`config.mk`:
```
export PLATFORM = asap7
export DESIGN_NAME = control_sequencer
export DESIGN_NICKNAME = d
export VERILOG_FILES = /design/src/rtl/control_sequencer.sv
export SDC_FILE = /design/constraint.sdc
export NUM_CORES = 1
export LEC_CHECK = 0
export ABC_AREA = 1
export BUFFER_PORTS_ARGS = -buffer_cell BUFx2_ASAP7_75t_R
export CORE_MARGIN = 1
export CORE_UTILIZATION = 58
export CORNER = WC
export DETAILED_ROUTE_END_ITERATION = 7
export PLACE_DENSITY = 0.95
export SYNTH_ARGS = -nofsm -noshare
export SYNTH_HDL_FRONTEND = slang
export SYNTH_SLANG_ARGS = --single-unit
```
`constraint.sdc`:
```
# times in ps, capacitances in fF
create_clock -name Clock -period 1060 [get_ports Clock]
set_clock_uncertainty 15 [all_clocks]
set_input_delay 53 -clock Clock [delete_from_list [all_inputs] [get_ports Clock]]
set_output_delay 53 -clock Clock [all_outputs]
set_load 1 [all_outputs]
```
`src/rtl/control_sequencer.sv`:
```
// control_sequencer: hardwired Moore control unit sequencing fetch (T0..T2) and execute (T3..T7) steps.
// Ports: Clock/Clear (sync active-high reset), opcode (IR[31:27]), CON_FF (branch condition),
//   bus-drive strobes (PCout..InPortOut), load strobes (PCin..OutPortIn), IncPC/Read/RAMin,
//   register-file selects GRA/GRB/GRC with Rin/Rout, Run (0 only in HALT).
// Optional: CONTROL_SEQUENCER_STEP_EN adds input Step and a WAIT state between instructions.
module control_sequencer #(
  parameter bit NOP_ON_ILLEGAL = 1'b1
) (
  input  logic       Clock,
  input  logic       Clear,
  input  logic [4:0] opcode,
  input  logic       CON_FF,
`ifdef CONTROL_SEQUENCER_STEP_EN
  input  logic       Step,
`endif
  output logic       PCout,
  output logic       ZLowout,
  output logic       ZHighout,
  output logic       MDRout,
  output logic       HIout,
  output logic       LOout,
  output logic       Cout,
  output logic       BAout,
  output logic       InPortOut,
  output logic       PCin,
  output logic       IRin,
  output logic       MARin,
  output logic       MDRin,
  output logic       Yin,
  output logic       ZLowIn,
  output logic       ZHighIn,
  output logic       HIin,
  output logic       LOin,
  output logic       CONin,
  output logic       OutPortIn,
  output logic       IncPC,
  output logic       Read,
  output logic       RAMin,
  output logic       GRA,
  output logic       GRB,
  output logic       GRC,
  output logic       Rin,
  output logic       Rout,
  output logic       Run
);
  typedef enum logic [3:0] {
    S_RESET, S_T0, S_T1, S_T2, S_T3, S_T4, S_T5, S_T6, S_T7, S_HALT
`ifdef CONTROL_SEQUENCER_STEP_EN
    , S_WAIT
`endif
  } state_t;
  state_t state_q, state_d, t_last, done_st;
  logic alu, imm, unr, md, ldi, ld, st, br, jr, jal, inp, outp, mfhi, mflo, nop, hlt, ill;
  assign alu  = opcode inside {[5'd3:5'd11]};
  assign imm  = opcode inside {[5'd12:5'd14]};
  assign unr  = opcode inside {5'd17, 5'd18};
  assign md   = opcode inside {5'd15, 5'd16};
  assign ldi  = opcode == 5'd1;
  assign ld   = opcode == 5'd0;
  assign st   = opcode == 5'd2;
  assign br   = opcode == 5'd19;
  assign jr   = opcode == 5'd20;
  assign jal  = opcode == 5'd21;
  assign inp  = opcode == 5'd22;
  assign outp = opcode == 5'd23;
  assign mfhi = opcode == 5'd24;
  assign mflo = opcode == 5'd25;
  assign nop  = opcode == 5'd26;
  assign hlt  = opcode == 5'd27;
  assign ill  = opcode[4:2] == 3'b111;
  // Final execute step of the held opcode; single-step opcodes finish in T3.
  assign t_last = (ld || st) ? S_T7 : (md || br) ? S_T6 : (alu || imm || ldi) ? S_T5 :
                  (unr || jal) ? S_T4 : S_T3;
`ifdef CONTROL_SEQUENCER_STEP_EN
  assign done_st = S_WAIT;
`else
  assign done_st = S_T0;
`endif
  always_ff @(posedge Clock) begin
    if (Clear) state_q <= S_RESET;
    else state_q <= state_d;
  end
  always_comb begin
    state_d = state_q;
    case (state_q)
      S_RESET: state_d = S_T0;
      S_T0:    state_d = S_T1;
      S_T1:    state_d = S_T2;
      S_T2:    state_d = (hlt || (ill && !NOP_ON_ILLEGAL)) ? S_HALT : (nop || ill) ? done_st : S_T3;
      S_HALT:  state_d = S_HALT;
`ifdef CONTROL_SEQUENCER_STEP_EN
      S_WAIT:  state_d = Step ? S_T0 : S_WAIT;
`endif
      default: state_d = (state_q == t_last || state_q == S_T7) ? done_st : state_t'(state_q + 4'd1);
    endcase
  end
  always_comb begin
    {PCout, ZLowout, ZHighout, MDRout, HIout, LOout, Cout, BAout, InPortOut} = '0;
    {PCin, IRin, MARin, MDRin, Yin, ZLowIn, ZHighIn, HIin, LOin, CONin, OutPortIn} = '0;
    {IncPC, Read, RAMin, GRA, GRB, GRC, Rin, Rout} = '0;
    Run = state_q != S_HALT;
    case (state_q)
      S_T0: {PCout, MARin, IncPC, ZLowIn} = '1;
      S_T1: {ZLowout, PCin, Read, MDRin} = '1;
      S_T2: {MDRout, IRin} = '1;
      S_T3: begin
        if (alu || imm) {GRB, Rout, Yin} = '1;
        if (unr) {GRB, Rout, ZLowIn} = '1;
        if (md) {GRA, Rout, Yin} = '1;
        if (ldi || ld || st) {GRB, BAout, Yin} = '1;
        if (br) {GRA, Rout, CONin} = '1;
        if (jr) {GRA, Rout, PCin} = '1;
        if (jal) {PCout, GRB, Rin} = '1;
        if (inp) {InPortOut, GRA, Rin} = '1;
        if (outp) {GRA, Rout, OutPortIn} = '1;
        if (mfhi) {HIout, GRA, Rin} = '1;
        if (mflo) {LOout, GRA, Rin} = '1;
      end
      S_T4: begin
        if (alu) {GRC, Rout, ZLowIn} = '1;
        if (imm || ldi || ld || st) {Cout, ZLowIn} = '1;
        if (unr) {ZLowout, GRA, Rin} = '1;
        if (md) {GRB, Rout, ZLowIn, ZHighIn} = '1;
        if (br) {PCout, Yin} = '1;
        if (jal) {GRA, Rout, PCin} = '1;
      end
      S_T5: begin
        if (alu || imm || ldi) {ZLowout, GRA, Rin} = '1;
        if (md) {ZLowout, LOin} = '1;
        if (ld || st) {ZLowout, MARin} = '1;
        if (br) {Cout, ZLowIn} = '1;
      end
      S_T6: begin
        if (md) {ZHighout, HIin} = '1;
        if (ld) {Read, MDRin} = '1;
        if (st) {GRA, Rout, MDRin} = '1;
        // Only the taken branch loads PC; an untaken branch still spends this step.
        if (br && CON_FF) {ZLowout, PCin} = '1;
      end
      S_T7: begin
        if (ld) {MDRout, GRA, Rin} = '1;
        if (st) RAMin = 1'b1;
      end
      default: ;
    endcase
  end
endmodule

```
# After elaboration in Yosys (flattened, before gate mapping)
# Index checks and enable logic that the tools add are counted.
# word_totals
ff_bits,4
out_inout_bits,29
elab_cells,131
# classes
addsub,1
magnitude_cmp,4
eq_ne,27
n_mux,79
reduce_logical,19
# ops
operator,n
== test 5 bit (second input constant),12
2-to-1 mux 1 bit,58
one-hot mux 4 bit (5 select lines),1
== test 4 x 3 -> 1 bit (second input constant),4
one-hot mux 1 bit (4 select lines),4
one-hot mux 1 bit (2 select lines),7
logical OR 1 bit,12
2-to-1 mux 4 bit,3
less-or-equal comparator 5 x 4 -> 1 bit (second input constant),2
== test 4 x 2 -> 1 bit (second input constant),2
== test 4 bit (second input constant),2
one-hot mux 1 bit (3 select lines),2
== test 5 x 1 -> 1 bit (second input constant),1
== test 5 x 2 -> 1 bit (second input constant),1
== test 5 x 4 -> 1 bit (second input constant),1
>= comparator 5 x 2 -> 1 bit (second input constant),1
>= comparator 5 x 4 -> 1 bit (second input constant),1
zero test 5 bit,1
one-hot mux 1 bit (5 select lines),1
adder 4 x 1 -> 4 bit (second input constant),1
== test 4 x 1 -> 1 bit (second input constant),1
== test 4 bit,1
zero test 4 bit,1
2-to-1 mux 2 bit,2
other kinds (5),8

# Logic depth before layout (Yosys ltp)
# Gate-level depths: netlist of run 1.
# logic_depth
word_depth,11
ltp_mapped,12
ltp_nobuf,11

# Worst setup path after synthesis of run 1
# OpenSTA, ideal clock, no wires.
# synth_timing
kind,register to output
startpoint,reg state_q[1]
endpoint,out Rout
t_arrival_ps,344.3
required_time_ps,992.0
path_slack_ps,647.7
path_stages_with_launch,9
path_buffers,1
cell_sequence,DFFHQNx1 > BUFx3 > INVx3 > NOR2x2 > AND2x2 > AND2x2 > AO21x1 > OR3x1 > AO21x1
# synth_between
elab_chain_len,2
elab_cells_between_ends,4
classes_between,eq/ne (3); mux (1)
# synth_rtl
item,line_no,rtl
from (decl),52,"state_t state_q, state_d, t_last, done_st;"
from (signal assigned),81,else state_q <= state_d;
== test 4 x 3 -> 1 bit,102,case (state_q)
one-hot mux 1 bit (3 select lines) *,102,
to (decl),43,"output logic Rout,"
# Mark *: on every way between the ends. The rest lies on a longest branch, timed or not.

# Worst setup path after layout of run 1
# layout_timing
startpoint,reg state_q[0]
endpoint,out Rout
# The elaborated chain is that of the path after synthesis.

==> metrics.cfg, run 1 <==
[flow_run]
maxCapViolations=0

[worst_setup_path]
worst_ep_required_time_ps=992
path_class=flop to output pin
crit_fanout=9
critPathCaptureType=output pin
r2r_cells=8
cp-start-kind=flop
rr_startpoint=state_q[2]
arrival_ps=485
crit_start=state_q[0]

[yosys]
syn_nets=171
synth_area_per_cell_sq_um=0.1011
synth_warnings=1
seq_area_frac_synth_pct=7.080
synth.top_cell.area_share_pct=10.09
synth_area_sq_um=16.48
ys_types=31
netlist_top_cells_area=NAND2x1, NOR2x1, AO21x1, AND3x1, AOI21x1
synth-seq-cells=4
synth_area_leader_cell=NAND2x1
synthCells=163

[drt]
dr_wl_m3_um=177
wl_m4_um=61
routedWlPerCell_um=1.620
dr.pass1.iters=3
route.detailed.drc=0
detail_route.iter0.violations=49
antenna_left=0
via_per_inst=6.633
wl_um=371
vias=1519
m2Wirelength_um=119

[sta]
fmax_mhz=1809
min_period_ps=552.9
worstMarginPinSlew_ps=141.7
setup_violations=0
drv_slew=0
fin_ws_ps=507.1
min_period_over_period_pct=52.16
tns_ps=0
slew_headroom_pct=55.71
hold_viol_final=0
rsz0062_at_grt=no

[clock_tree]
clk_latency_ps=49
cts_sinks=4
cts-resized-gates=0
cts_made_buffers=3
cts_setup_buffers=0
clkTransAtPathRegs_ps=15
clock_path_buffers=2
cts_tree=done
clock-root-buffer=BUFx2
ctsHoldBuffers=0
h-tree-depth=1

[finish]
top_regs=state_q x4
post-route-util_pct=69.98
antenna_cells=0
top_register=state_q
final_layout_size_suffix_gt1_share_pct=36.13
area_delta_synth_final_pct=15.31
finalNetCount=201
n_fill_cell=137
fin_cells=229
largest_reg_flops=4

[floorplanning]
die_w_um=7.329
dieHeight_um=7.329
die_area_sq_um=53.71
start_util_pct=60.69
core_sq_um=27.15
ios=37
num_rows=19

[worst_hold_path]
min_from=Clear
holdPathStages=2
hold_path_class=input port to flop

[placement]
pre_cts_ws_ps=564.3
port_buffers=36
hpwlAfterDp_um=327.2
place.gp.congestion=0.4768
post-place-cells=226

[power_and_ir_drop]
power_density_nw_per_um2=958.0
intPower_w=0.00001004
power.share.clock_pct=19.5
leakagePower_nw=262.2
peakVddDrop_v=0.0005081
sw_frac_of_total_pct=43.41
p_sw_w=0.000007901
p_seq_share_pct=24.6
pwr-share-comb_pct=56.0

[global_route]
grt_overflow=0
grt_pass1_vias=1387
grt_max_degree=14
grt_pass1_wl_um=605
groute.usage.overall_pct=8.675

[run_status]
status=finished, final reports clean

## worst max-delay path, cell delays in order, from the launching register on
cell and delay, ps:
DFFHQNx1 132, NOR2x1 69, AND2x2 55, AND2x2 35
AO21x1 37, OR3x1 43, AO21x1 33, BUFx2 31
## through the flow
step,hold slack [ps],cell area [sq um],total power (W)
finish,15.24,19.00,0.00001820
detailed placement,68.92,18.78,0.00001471
global route,15.30,19.00,0.00001886
global placement,68.43,18.78,0.00001448
floorplan,29.32,16.48,0.00001337
CTS,15.55,19.00,0.00001816
## path summary, 6_finish.rpt
kind	end	slack [ps]
hold / removal	state_q[2]	15
setup / recovery	Rout	507
setup reg to reg	state_q[1]	677
hold reg to reg	state_q[0]	138
## cell usage after synthesis
| library cell | count |
|---|---|
| BUFx12f | 2 |
| NAND3x1 | 5 |
| INVx2 | 3 |
| AOI21x1 | 11 |
| AO21x1 | 16 |
| NAND2x2 | 1 |
| OAI21x1 | 4 |
| OR3x1 | 4 |
| OA211x2 | 1 |
| BUFx2 | 4 |
| AND4x2 | 1 |
| AO32x1 | 1 |
| XOR2x2 | 1 |
| AND2x2 | 12 |
| OA21x2 | 3 |
| AO221x1 | 1 |
| NOR3x1 | 2 |
| BUFx3 | 2 |
| AND3x1 | 15 |
| INVx3 | 2 |
| NOR2x1 | 19 |
| AND2x6 | 1 |
| AOI211x1 | 1 |
| BUFx6f | 3 |
| NAND2x1 | 19 |
| INVx4 | 1 |
| OR4x1 | 3 |
| DFFHQNx1 | 4 |
| NOR2x2 | 4 |
| AND5x1 | 1 |
| INVx1 | 16 |
## cells in the final DEF, fill, tap and decap left out, drive strengths merged
cell     n
AND2    13
OA21     3
NOR2    23
NAND2   20
OR3      4
AOI211   1
NAND3    5
BUF     39
AO21    16
AND4     1
AO32     1
OAI21    4
XOR2     1
INV     22
NOR3     2
OA211    1
DFFHQN   4
OR4      3
AND5     1
AND3    15
AO221    1
AOI21   11
## routing by layer
metal	part of all wire [%]	vias up	GRT usage (%)
M5	3.5	0	2.387
M4	16	19	2.738
M2	32	769	18.58
M3	48	138	18.31
M1	-	593	-
M7	0	-	0
M6	0	0	0
## area by class of cell
cell class	instances	area, sq um	share of cell area [%]
Tap cell	38	1.108	5.833
Inverter	22	1.108	5.833
Clock buffer	3	0.2187	1.151
Sequential cell	4	1.166	6.140
Timing Repair Buffer	36	2.624	13.81
Multi-Input combinational cell	126	12.77	67.23
## power by group through the flow
stage	Clock (W)	Sequential, W	Combinational, W
6_report	0.00000354	0.00000447	0.0000102
5_1_grt	0.00000374	0.00000449	0.0000106
4_1_cts	0.00000352	0.00000446	0.0000102
3_5_place_dp	0	0.00000454	0.0000102
3_3_place_gp	0	0.00000451	0.00000996
2_1_floorplan	0	0.00000403	0.00000934
## logic make-up after synthesis
family,Yosys count,share of synthesized area (%)
simple gates,87,52.21
flops,4,7.080
compound gates,38,24.34
xor+xnor,1,0.9735
buf+inv,33,15.40
(Power assumes the default switching activity.)
==> inputs of run 2 (changes only) <==
--- a/config.mk
+++ b/config.mk
@@ -8,10 +8,10 @@
 export ABC_AREA = 1
 export BUFFER_PORTS_ARGS = -buffer_cell BUFx2_ASAP7_75t_R
 export CORE_MARGIN = 1
-export CORE_UTILIZATION = 58
+export CORE_UTILIZATION = 53
 export CORNER = WC
 export DETAILED_ROUTE_END_ITERATION = 7
-export PLACE_DENSITY = 0.95
+export PLACE_DENSITY = 0.93
 export SYNTH_ARGS = -nofsm -noshare
 export SYNTH_HDL_FRONTEND = slang
 export SYNTH_SLANG_ARGS = --single-unit
==> constraint.sdc (replaced) <==
# times in ps, capacitances in fF
create_clock -name Clock -period 520 [get_ports Clock]
set_clock_uncertainty 15 [all_clocks]
set_input_delay 26 -clock Clock [delete_from_list [all_inputs] [get_ports Clock]]
set_output_delay 26 -clock Clock [all_outputs]
set_load 1 [all_outputs]
==> run 2 against run 1 <==
Net effect:
- non-clock buffer count rose by 1
- combinational power is 100% higher
- register-to-register slack worse by 530 ps
- utilization is 5.4 points lower
- critical endpoint unchanged
==> metrics.cfg, run 2 (synthesis gave the netlist of run 1 again) <==
[worst_setup_path]
rr_startpoint=state_q[2]
arrival_ps=466  ; -19 ps
crit_chain=INVx3 > NOR2x2 > AND2x2 > AND2x2 > AO21x1 > OR3x1 > AO21x1 > BUFx2
critPathTopFamily=simple AND/OR/NAND/NOR gates
critPathCaptureType=output pin
crit_fanout=6  ; -3
worst_ep_required_time_ps=479  ; -513 ps
cp-start-kind=flop
reg2reg_slack_ps=143  ; -534 ps
crit_slowest_cell=DFFHQNx1
crit_buf_inv=2  ; +1
cpPeakStageDelay_ps=116  ; -17 ps
crit_start=state_q[1]
path_class=flop to output pin

[finish]
largest_reg_flops=4  ; unchanged
top_regs=state_q x4
layout_commonest_cell=BUFx2
most-common-layout-cells=BUFx2, NAND2x1, NOR2x1, INVx1, AO21x1
area_delta_synth_final_pct=16.55
antenna_cells=0  ; unchanged
final_layout_size_suffix_gt1_share_pct=37.50  ; +1.4 points
top_register=state_q
fin_cells=232  ; +1.3%
finalNetCount=202  ; +0.50%
finish.instance_area_sq_um=19.20  ; +1.1%

[power_and_ir_drop]
peakVddDrop_v=0.001013  ; +99%
leakagePower_nw=265.1  ; +1.1%
power_density_nw_per_um2=1925  ; +100%

[placement]
port_buffers=36  ; unchanged
postPlaceCellArea_sq_um=18.84  ; +0.31%
place.gp.congestion=0.4794  ; +0.55%
post-place-cells=228  ; +0.88%
hpwlAfterDp_um=311.3  ; -4.9%

[clock_tree]
clkTransAtPathRegs_ps=15  ; about the same
cts_sinks=4  ; unchanged
clock-root-buffer=BUFx2
h-tree-depth=1  ; unchanged
clk_latency_ps=50  ; about the same
cts_tree=done
cts_setup_buffers=0  ; unchanged
cts_made_buffers=3  ; unchanged
clock_path_buffers=2  ; unchanged

[drt]
wl_um=358  ; -3.5%
vias=1460  ; -3.9%
via_per_inst=6.293  ; -5.1%
dr.pass1.iters=2  ; -1
highest_layer=M5
route.detailed.drc=0  ; unchanged
dr_wl_m3_um=158  ; -11%
routedWlPerCell_um=1.543  ; -4.8%
m2Wirelength_um=132  ; +11%
wl_m4_um=53  ; -13%
antenna_left=0  ; unchanged
detail_route.iter0.violations=3  ; -94%

[sta]
drv_slew=0  ; unchanged
fmax_mhz=1972
rsz0062_at_grt=no
slew_headroom_pct=66.44  ; +11 points
worstMarginPinSlew_ps=107.4  ; -34.34 ps
min_period_ps=507.0
setup_violations=0  ; unchanged
min_period_over_period_pct=97.50
hold_viol_final=0  ; unchanged
tns_ps=0  ; unchanged

[floorplanning]
die_area_sq_um=57.38  ; +6.8%
start_util_pct=55.39  ; -5.3 points
core_sq_um=29.74  ; +9.6%
dieHeight_um=7.575  ; +3.4%
ios=37  ; unchanged
die_w_um=7.575  ; +3.4%
num_rows=20  ; +1

[global_route]
grt_overflow=0  ; unchanged
grt_max_degree=14  ; unchanged
groute.usage.overall_pct=7.780  ; -0.89 points
grt_pass1_wl_um=594  ; -1.8%
grt_pass1_vias=1350  ; -2.7%

[worst_hold_path]
hold_path_class=input port to flop
min_from=Clear

[run_status]
status=finished, final reports clean

[flow_run]
maxCapViolations=0  ; unchanged

run 2: changes by cell type in the layout (fill, tap and decap cells not counted), sizes merged:
cell	before	now
BUF	39	40
run 2: routing by layer:
layer	vias to the layer above	GRT usage (%)
M1	595	-
M2	728	18.12
M3	121	14.93
M4	16	2.423
M5	0	2.402
M6	0	0
M7	-	0
run 2: per-stage QoR:
| stage | utilization (%) | power (W) | worst slack (ps) | hold slack (ps) |
|---|---|---|---|---|
| after floorplan | - | 0.00002702 | 134.7 | 2.322 |
| after global placement | 63.33 | 0.00002933 | 62.98 | 40.28 |
| after detailed placement | 63.33 | 0.00002955 | 55.60 | 40.27 |
| after CTS | 64.31 | 0.00003681 | 0.4769 | 8.413 |
| after global routing | 64.56 | 0.00003854 | 1.989 | 10.84 |
| final | 64.56 | 0.00003696 | 13.00 | 9.056 |
run 2: report_power, final:
| part | switching [W] | internal (W) | leakage (nW) |
|---|---|---|---|
| Clock | 0.00000277 | 0.00000451 | 2.83 |
| Combinational | 0.0000122 | 0.00000812 | 251 |
| Sequential | 0.00000119 | 0.00000794 | 11.5 |
| Total | 0.0000161 | 0.0000206 | 265 |
run 2: tightest hold or removal path, delay by kind of cell:
| family | cells | cell delay [ps] |
|---|---|---|
| compound gates | 1 | 15 |
| buf+inv | 2 | 51 |
run 2: cell type report:
cell class,count,area (sq um)
Timing Repair Buffer,37,2.697
Inverter,22,1.108
Clock buffer,3,0.2187
Fill cell,174,10.54
Multi-Input combinational cell,126,12.83
Sequential cell,4,1.181
Tap cell,40,1.166
run 2: path summary, 6_finish.rpt:
kind	to	depth (start not counted)
max reg2reg	state_q[3]	8
max	Rout	8
min reg2reg	state_q[3]	3
min	state_q[1]	3
run 2: repair_timing:
item,CTS,global route
endpoints found under the hold margin,4,0
gates resized for setup,0,2
hold buffers,1,0
endpoints found under the setup margin,0,2
